==> config.mk <==
export PLATFORM = ihp-sg13g2
export DESIGN_NAME = car_chime
export DESIGN_NICKNAME = d
export VERILOG_FILES = /design/src/rtl/car_pkg.sv /design/src/rtl/sync_debounce.sv /design/src/rtl/car_chime.sv
export SDC_FILE = /design/constraint.sdc
export NUM_CORES = 1
export LEC_CHECK = 0
export ABC_AREA = 1
export BUFFER_PORTS_ARGS = -buffer_cell sg13g2_buf_2
export CAP_MARGIN = 20
export CORE_MARGIN = 20
export CORE_UTILIZATION = 40
export DETAILED_ROUTE_END_ITERATION = 12
export PLACE_DENSITY = 0.56
export SLEW_MARGIN = 25
export SYNTH_ARGS = -nofsm -noshare
export SYNTH_HDL_FRONTEND = slang
export SYNTH_SLANG_ARGS = --single-unit
==> constraint.sdc <==
create_clock -name Clk -period 1.45 [get_ports Clk]
set_clock_uncertainty 0.1 [all_clocks]
set_input_delay 0.145 -clock Clk [delete_from_list [all_inputs] [get_ports Clk]]
set_output_delay 0.145 -clock Clk [all_outputs]
set_load 0.05 [all_outputs]
==> src/rtl/car_pkg.sv <==
// Shared types and default timing for the seat-belt/door chime controller.
package car_pkg;

    typedef enum logic [2:0] {
        ST_IDLE,
        ST_DELAY,
        ST_BEEP_ON,
        ST_BEEP_OFF,
        ST_LAMP_ONLY
    } chime_state_e;

    localparam int DEBOUNCE_CYC_DEF = 4;
    localparam int DELAY_CYC_DEF    = 8;
    localparam int ON_CYC_DEF       = 4;
    localparam int OFF_CYC_DEF      = 4;
    localparam int MAX_BEEPS_DEF    = 6;

    function automatic int max3(input int a, input int b, input int c);
        int m;
        m = (a > b) ? a : b;
        return (m > c) ? m : c;
    endfunction

endpackage

==> src/rtl/sync_debounce.sv <==
// Two-flop synchronizer followed by a symmetric level debouncer: the output
// follows the input only after DEBOUNCE_CYC consecutive agreeing samples.
module sync_debounce
    import car_pkg::*;
#(
    parameter int DEBOUNCE_CYC = DEBOUNCE_CYC_DEF
) (
    input  logic Clk,
    input  logic RstN,
    input  logic In,
    output logic Out
);

    localparam int CW = $clog2(DEBOUNCE_CYC + 1);

    logic          sync1_q, sync1_d;
    logic          sync2_q, sync2_d;
    logic [CW-1:0] cnt_q, cnt_d;
    logic          out_q, out_d;

    // Any sample agreeing with the current output restarts the run count.
    always_comb begin
        sync1_d = In;
        sync2_d = sync1_q;
        cnt_d   = '0;
        out_d   = out_q;
        if (sync2_q != out_q) begin
            if (cnt_q == CW'(DEBOUNCE_CYC - 1)) begin
                out_d = sync2_q;
            end else begin
                cnt_d = cnt_q + 1'b1;
            end
        end
    end

    always_ff @(posedge Clk or negedge RstN) begin
        if (!RstN) begin
            sync1_q <= 1'b0;
            sync2_q <= 1'b0;
            cnt_q   <= '0;
            out_q   <= 1'b0;
        end else begin
            sync1_q <= sync1_d;
            sync2_q <= sync2_d;
            cnt_q   <= cnt_d;
            out_q   <= out_d;
        end
    end

    assign Out = out_q;

endmodule

==> src/rtl/car_chime.sv <==
// Warning chime sequencer: grace delay, a bounded train of beeps, then lamp only.
//   state        | meaning
//   ST_IDLE      | no request, all outputs low
//   ST_DELAY     | request seen, grace period before the first beep
//   ST_BEEP_ON   | buzzer driven for ON_CYC cycles
//   ST_BEEP_OFF  | buzzer silent for OFF_CYC cycles between beeps
//   ST_LAMP_ONLY | beeps exhausted or muted; lamp stays on until request clears
module car_chime
    import car_pkg::*;
#(
    parameter int DEBOUNCE_CYC = DEBOUNCE_CYC_DEF,
    parameter int DELAY_CYC    = DELAY_CYC_DEF,
    parameter int ON_CYC       = ON_CYC_DEF,
    parameter int OFF_CYC      = OFF_CYC_DEF,
    parameter int MAX_BEEPS    = MAX_BEEPS_DEF
) (
    input  logic                           Clk,
    input  logic                           RstN,
    input  logic                           Alarm,
    input  logic                           Mute,
    output logic                           Buzzer,
    output logic                           Lamp,
    output logic [$clog2(MAX_BEEPS+1)-1:0] BeepCnt,
    output logic                           Active
);

    localparam int TW = $clog2(max3(DELAY_CYC, ON_CYC, OFF_CYC) + 1);
    localparam int BW = $clog2(MAX_BEEPS + 1);

    chime_state_e  state_q, state_d;
    logic [TW-1:0] timer_q, timer_d;
    logic [BW-1:0] beep_cnt_q, beep_cnt_d;
    logic          buzzer_q, buzzer_d;
    logic          lamp_q, lamp_d;
    logic          active_q, active_d;
    logic          req;
    logic          timer_done;

    sync_debounce #(
        .DEBOUNCE_CYC(DEBOUNCE_CYC)
    ) u_sync_debounce (
        .Clk (Clk),
        .RstN(RstN),
        .In  (Alarm),
        .Out (req)
    );

    // Timer is loaded with the full cycle count; the last cycle sees 1.
    assign timer_done = (timer_q == TW'(1));

    always_comb begin
        state_d    = state_q;
        timer_d    = timer_q;
        beep_cnt_d = beep_cnt_q;

        if (state_q != ST_IDLE && !req) begin
            state_d = ST_IDLE;
        end else begin
            case (state_q)
                ST_IDLE: begin
                    if (req) begin
                        state_d = ST_DELAY;
                        timer_d = TW'(DELAY_CYC);
                    end
                end
                ST_DELAY: begin
                    if (Mute) begin
                        state_d = ST_LAMP_ONLY;
                    end else if (timer_done) begin
                        state_d    = ST_BEEP_ON;
                        beep_cnt_d = beep_cnt_q + 1'b1;
                        timer_d    = TW'(ON_CYC);
                    end else begin
                        timer_d = timer_q - 1'b1;
                    end
                end
                ST_BEEP_ON: begin
                    if (Mute) begin
                        state_d = ST_LAMP_ONLY;
                    end else if (timer_done) begin
                        state_d = ST_BEEP_OFF;
                        timer_d = TW'(OFF_CYC);
                    end else begin
                        timer_d = timer_q - 1'b1;
                    end
                end
                ST_BEEP_OFF: begin
                    if (Mute) begin
                        state_d = ST_LAMP_ONLY;
                    end else if (timer_done) begin
                        if (beep_cnt_q == BW'(MAX_BEEPS)) begin
                            state_d = ST_LAMP_ONLY;
                        end else begin
                            state_d    = ST_BEEP_ON;
                            beep_cnt_d = beep_cnt_q + 1'b1;
                            timer_d    = TW'(ON_CYC);
                        end
                    end else begin
                        timer_d = timer_q - 1'b1;
                    end
                end
                ST_LAMP_ONLY: begin
                    state_d = ST_LAMP_ONLY;
                end
                default: begin
                    state_d = ST_IDLE;
                end
            endcase
        end

        if (state_d == ST_IDLE) begin
            timer_d    = '0;
            beep_cnt_d = '0;
        end

        // Outputs follow the next state so they change on the transition edge.
        buzzer_d = (state_d == ST_BEEP_ON);
        lamp_d   = (state_d != ST_IDLE);
        active_d = (state_d != ST_IDLE);
    end

    always_ff @(posedge Clk or negedge RstN) begin
        if (!RstN) begin
            state_q    <= ST_IDLE;
            timer_q    <= '0;
            beep_cnt_q <= '0;
            buzzer_q   <= 1'b0;
            lamp_q     <= 1'b0;
            active_q   <= 1'b0;
        end else begin
            state_q    <= state_d;
            timer_q    <= timer_d;
            beep_cnt_q <= beep_cnt_d;
            buzzer_q   <= buzzer_d;
            lamp_q     <= lamp_d;
            active_q   <= active_d;
        end
    end

    assign Buzzer  = buzzer_q;
    assign Lamp    = lamp_q;
    assign BeepCnt = beep_cnt_q;
    assign Active  = active_q;

endmodule

==> After elaboration in Yosys (flattened, before gate mapping) <==
Cells that the tools add are included.
{ "word_totals": {"word_cells": 71, "in_bits": 4, "out_inout_bits": 6, "register_bits": 18} }
{ "classes": {"n_addsub": 3, "eq_ne": 18, "reduce_logical": 12, "mux": 29} }
{ "op_table": {"columns": ["op", "n"], "rows": [
  ["$mux W3", 18],
  ["$mux W4", 8],
  ["$ne A3 B3 Y1 const B", 5],
  ["$pmux W3 S5", 1],
  ["$eq A3 B2 Y1 const B", 4],
  ["$pmux W4 S3", 1],
  ["$reduce_bool A3 Y1", 3],
  ["$reduce_and A7 Y1", 1],
  ["$add A3 B1 Y3 const B", 2],
  ["$eq A3 B3 Y1 const B", 2],
  ["$logic_not A3 Y1", 2],
  ["$ne A3 B2 Y1 const B", 2],
  ["$pmux W3 S2", 1],
  ["$reduce_and A6 Y1", 1],
  ["$eq A4 B1 Y1 const B", 1],
  ["$ne A4 B4 Y1 const B", 1],
  ["$reduce_bool A4 Y1", 1],
  ["$sub A4 B1 Y4 const B", 1],
  ["$eq A3 B1 Y1 const B", 1],
  ["$ne A2 B1 Y1 const B", 1],
  ["$reduce_and A2 Y1", 1],
  ["$reduce_or A2 Y1", 1],
  ["$logic_and A1 B1 Y1", 1],
  ["$logic_not A1 Y1", 1],
  ["$ne A1 B1 Y1", 1]
]} }

==> Longest topological paths before layout <==
{ "depth": {"word_depth": 9, "ltp_mapped": 11, "depth_no_buf": 11} }

==> Hierarchy <==
A second synthesis with hierarchy kept.
{ "unflattened": {"hier_cells": 112, "area_unflattened_um2": 1743.6} }
{ "modules_own_cells": {"columns": ["mod", "seq_area_each_um2", "area_per_inst_um2", "instances", "cells_each"], "rows": [
  ["car_chime", 587.9, 1340.8, 1, 93],
  ["sync_debounce", 293.9, 402.8, 1, 19]
]} }

==> Worst setup path after synthesis <==
OpenSTA, ideal clock, no wires.
{ "synth_path": {"path_kind": "register to register", "startpoint": "register beep_cnt_q[1], in the netlist BeepCnt[1]", "endpoint": "register beep_cnt_q[0], in the netlist BeepCnt[0]", "t_required_ns": 1.224, "setup_slack_ns": 0.292, "n_path_buf": 0, "setup_ns": 0.126, "t_arrival_ns": 0.932, "path_stages_with_launch": 11, "synth_period_minus_slack_ns": 1.158, "cell_sequence": "dfrbpq_1 nand2_1 nor2_1 nand2_1 nand2_1 nand2_2 nand2_2 nand2_2 inv_4 nor2_2 nor3_2"} }
{ "synth_via": {"elab_chain_len": 9, "elab_cells_between_ends": 16, "cone_classes": "eq/ne (7); mux (6); reduce/logical (3)"} }
{ "synth_lines": {"columns": ["element", "line_no", "rtl"], "rows": [
  ["start: declaration", "car_chime.sv:32", "logic [BW-1:0] beep_cnt_q, beep_cnt_d;"],
  ["start signal: assignment", "car_chime.sv:133", "beep_cnt_q <= beep_cnt_d;"],
  ["$eq A3 B3 Y1 (*)", "car_chime.sv:91", "if (beep_cnt_q == BW'(MAX_BEEPS)) begin"],
  ["$mux W3 (*)", "car_chime.sv:91", null],
  ["$mux W3 (*)", "car_chime.sv:90", "end else if (timer_done) begin"],
  ["$mux W3 (*)", "car_chime.sv:88", "if (Mute) begin"],
  ["$pmux W3 S5 (*)", "car_chime.sv:59", "case (state_q)"],
  ["$mux W3 (*)", "car_chime.sv:56", "if (state_q != ST_IDLE && !req) begin"],
  ["named net state_d[2]", "car_chime.sv:30", "chime_state_e state_q, state_d;"],
  ["$logic_not A3 Y1 (*)", "car_chime.sv:111", "if (state_d == ST_IDLE) begin"],
  ["$ne A3 B3 Y1 (no source line) (tied with other cells)", null, null],
  ["$reduce_and A7 Y1 (no source line)", null, null]
]} }
Mark *: on every way through the listed nets, which the timed path passes. The rest lies on a longest branch.
A chain may end at the register's enable or synchronous reset.

==> Worst setup path after layout <==
{ "layout_path": {"startpoint": "register beep_cnt_q[1], in the netlist BeepCnt[1]", "endpoint": "register beep_cnt_q[1], in the netlist BeepCnt[1]"} }
The elaborated chain is that of the path after synthesis.

==> flow_summary_export.csv <==
group,metric,value,unit
sta,rsz0062_at_grt,"false",
cts,htree_levels,2,
grt,antenna_found_initial,0,
floorplan,die_area,11100,um2
critical_path,start_kind,"register",
critical_path,endpoint_kind,"register",
synth,synth_mux_area_share,0,%
cts,cts-root-buf,"buf_2",
final_layout,drive_above_1_share,29.2,%
critical_path,r2r_setup_slack,0.29,ns
synth,ys_ff_latch,18,
power_and_ir_drop,powerDensity,848,nW/um2
sta,fin_crit,1.16,ns
floorplan,io_pins,10,
sta,relSlewSlack,91.1,%
power_and_ir_drop,irDropWorstVdd,0.00941,V
synth,yosys.area_share.xor_xnor,2.56,%
grt,grt_max_degree,9,
floorplan,start_util,43.4,%
synth,synthDistinctLibCells,21,
sta,finalSetupTns,0,ns
critical_path,cp-startpoint,"BeepCnt[1]$_DFFE_PN0P_",
routing,vias,694,
min_path,worstHoldPathType,"input pin to async pin",
critical_path,worstSetupPathType,"register to register",
final_layout,fillers,242,
sta,fmax,864,MHz
routing,maxUsedRoutingLayer,"Metal4",
cts,cts_setup_buffers,0,
critical_path,arrival,1.12,ns
placement,io_buffers,9,
sta,tightest_slew,0.223,ns
sta,drv_fanout,0,
synth,synthCells,112,
floorplan,nWellTaps,0,
floorplan,rows,16,
routing,firstDrtPassIters,4,
final_layout,synthToLayoutAreaGrowth,9.49,%
routing,final_antenna_net_count,0,
sta,whs,0.0439,ns
synth,yosysTopAreaCellShare,51.8,%
final_layout,antenna_cells,0,
final_layout,final_area,1860,um2
floorplan,die_h,105,um
routing,via_per_inst,5.34,
floorplan,die_x,105,um
grt,grt_first_pass_wirelength,4.23,mm
placement,gp_congestion,0.468,
placement,dp.cells,122,
placement,hpwl,1.84,mm
critical_path,crit_fanout,5,
routing,wl,2.46,mm
synth,ys_seq_area_share,51.8,%
job,drv_cap,0,
cts,path_clk_slew,0.06,ns
synth,syn_nets,116,
sta,finalCritPeriodShare,79.8,%
outcome,status,"complete, no violations",
routing,dr_wl_metal3,1.24,mm
routing,drt-metal2-wl,1.18,mm
sta,slew_viol_final,0,
cts,cts_made_buffers,5,
cts,clock_latency,0.18,ns
routing,routedWlPerCell,18.9,um
floorplan,core,3920,um2
placement,placedInstanceArea,1790,um2
critical_path,r2r_end,"BeepCnt[1]$_DFFE_PN0P_",
final_layout,stdcell_count,130,
cts,cts_tree,"done",
grt,grt-ovfl-total,0,
synth,synth_comb_area_leader,"simple AND/OR/NAND/NOR gates",
routing,drt-initial-drc-count,93,
final_layout,nets,134,
synth,synth_flop_cell,"dfrbpq_1",
sta,finalHoldViolCount,0,
grt,groute.usage.overall,3.60,%
power_and_ir_drop,p_leak,134,nW
synth,synth_warnings,1,
synth,ys_top_cells_by_area,"dfrbpq_1 (52%), nand2_1 (10%), inv_1 (4.8%), nand2_2 (4.5%), nor2_2 (4.5%)",
synth,synth-simple-area-share,34.3,%
synth,synth_compound_area_share,3.52,%
cts,cts_sinks,18,
grt,grt_pass1_vias,770,
routing,metal4_length,39,um
final_layout,postLayoutCoreUtil,47.5,%
routing,drcViolationCount,0,
critical_path,rr_startpoint,"BeepCnt[1]$_DFFE_PN0P_",
cts,max-clock-path-buffers,2,
synth,synth_top_area_cell,"dfrbpq_1",
synth,syn_area,1700,um2
critical_path,worst_ep_required_time,1.41,ns
synth,avgSynthCellArea,15.2,um2
critical_path,reg2reg_depth,10,
sta,setup_viol,0,
==> synth_stat cells (2+ instances only) <==
| master | count |
|---|---|
| nor3_2 | 3 |
| nand2_1 | 24 |
| a21oi_1 | 4 |
| nand4_1 | 3 |
| nor2_1 | 10 |
| nand3_1 | 3 |
| inv_1 | 15 |
| nand3b_1 | 2 |
| inv_2 | 3 |
| dfrbpq_1 | 18 |
| nand2_2 | 7 |
| nor2_2 | 7 |
| xor2_1 | 2 |
| inv_4 | 2 |
| nor3_1 | 3 |
==> area by class of cell <==
class                   count  area (um2)  area share [%]
clock buffers               5        45.4            2.43
repair buffers             12         112            6.04
multi-input cells          73         688            36.9
inverters                  20         125            6.72
flip-flops and latches     18         882            47.3
clock inverters             2        10.9           0.584
==> metrics by stage <==
step	setup WS [ns]	total power, W
final	0.293	0.00158
after detailed placement	0.306	0.00140
after global routing	0.203	0.00168
after CTS	0.294	0.00160
after global placement	0.300	0.00140
after floorplan	0.292	0.00129
==> placed cells by master (no fill, tap or decap), types with 2 or more instances in the layout <==
master    synthesis  layout
nand3b_1          2       2
nand2_2           7       7
a21oi_1           4       4
buf_1             1       2
nor3_1            3       3
nor3_2            3       3
inv_1            15      17
dfrbpq_1         18      18
nand3_1           3       3
inv_2             3       3
nand4_1           3       3
nand2_1          24      24
nor2_1           10      10
buf_2             0      14
inv_4             2       2
xor2_1            2       2
nor2_2            7       7
==> repair_timing <==
item / in CTS / in global routing
hold endpoints to repair: 1 / 0
setup endpoints to repair: 0 / 0
hold buffers: 1 / 0
gates resized for setup: 0 / 0
==> metal layers <==
layer / vias up / GRT usage (%)
Metal1: 393 / -
Metal2: 293 / 8.01
Metal3: 8 / 6.54
Metal4: 0 / 0
Metal5: - / 0
==> flip-flops by register name (all words and copies together), names as in the netlist <==
name                     cells
Active                       1
u_sync_debounce.cnt_q        3
timer_q                      4
u_sync_debounce.sync1_q      1
state_q                      3
u_sync_debounce.sync2_q      1
BeepCnt                      3
Buzzer                       1
u_sync_debounce.Out          1
==> kinds of logic (layout without fill, tap and decap cells) <==
family	count (synthesis)	in the layout
xor gates and xnor gates	3	3
buffers and inverters	21	39
AOI/OAI and AO/OA	6	6
DFF	18	18
and+or+nand+nor	64	64
==> critical path, cell delays in order (launching register included) <==
cell,delay (ns)
dfrbpq_1,0.23
nand2_1,0.07
nor2_1,0.13
nand2_1,0.09
nand2_1,0.05
nand2_2,0.05
nand2_2,0.04
nand2_2,0.10
inv_4,0.05
nor2_2,0.06
nor3_2,0.07
==> power breakdown <==
group / switching, W / internal, W
registers: 0.0000638 / 0.000833
clock network: 0.000114 / 0.0000729
logic: 0.000336 / 0.000161
total: 0.000514 / 0.00107
==> worst max-delay path by stage <==
stage / depth (start not counted) / slack [ns] / to
5_1_grt: 9 / 0.20 / BeepCnt[2]$_DFFE_PN0P_
4_1_cts: 9 / 0.29 / BeepCnt[2]$_DFFE_PN0P_
6_report: 10 / 0.29 / BeepCnt[1]$_DFFE_PN0P_
3_5_place_dp: 9 / 0.31 / BeepCnt[2]$_DFFE_PN0P_
2_1_floorplan: 10 / 0.29 / BeepCnt[0]$_DFFE_PN0P_
3_3_place_gp: 10 / 0.30 / BeepCnt[0]$_DFFE_PN0P_
No activity file was read; power rests on OpenSTA's default activity.
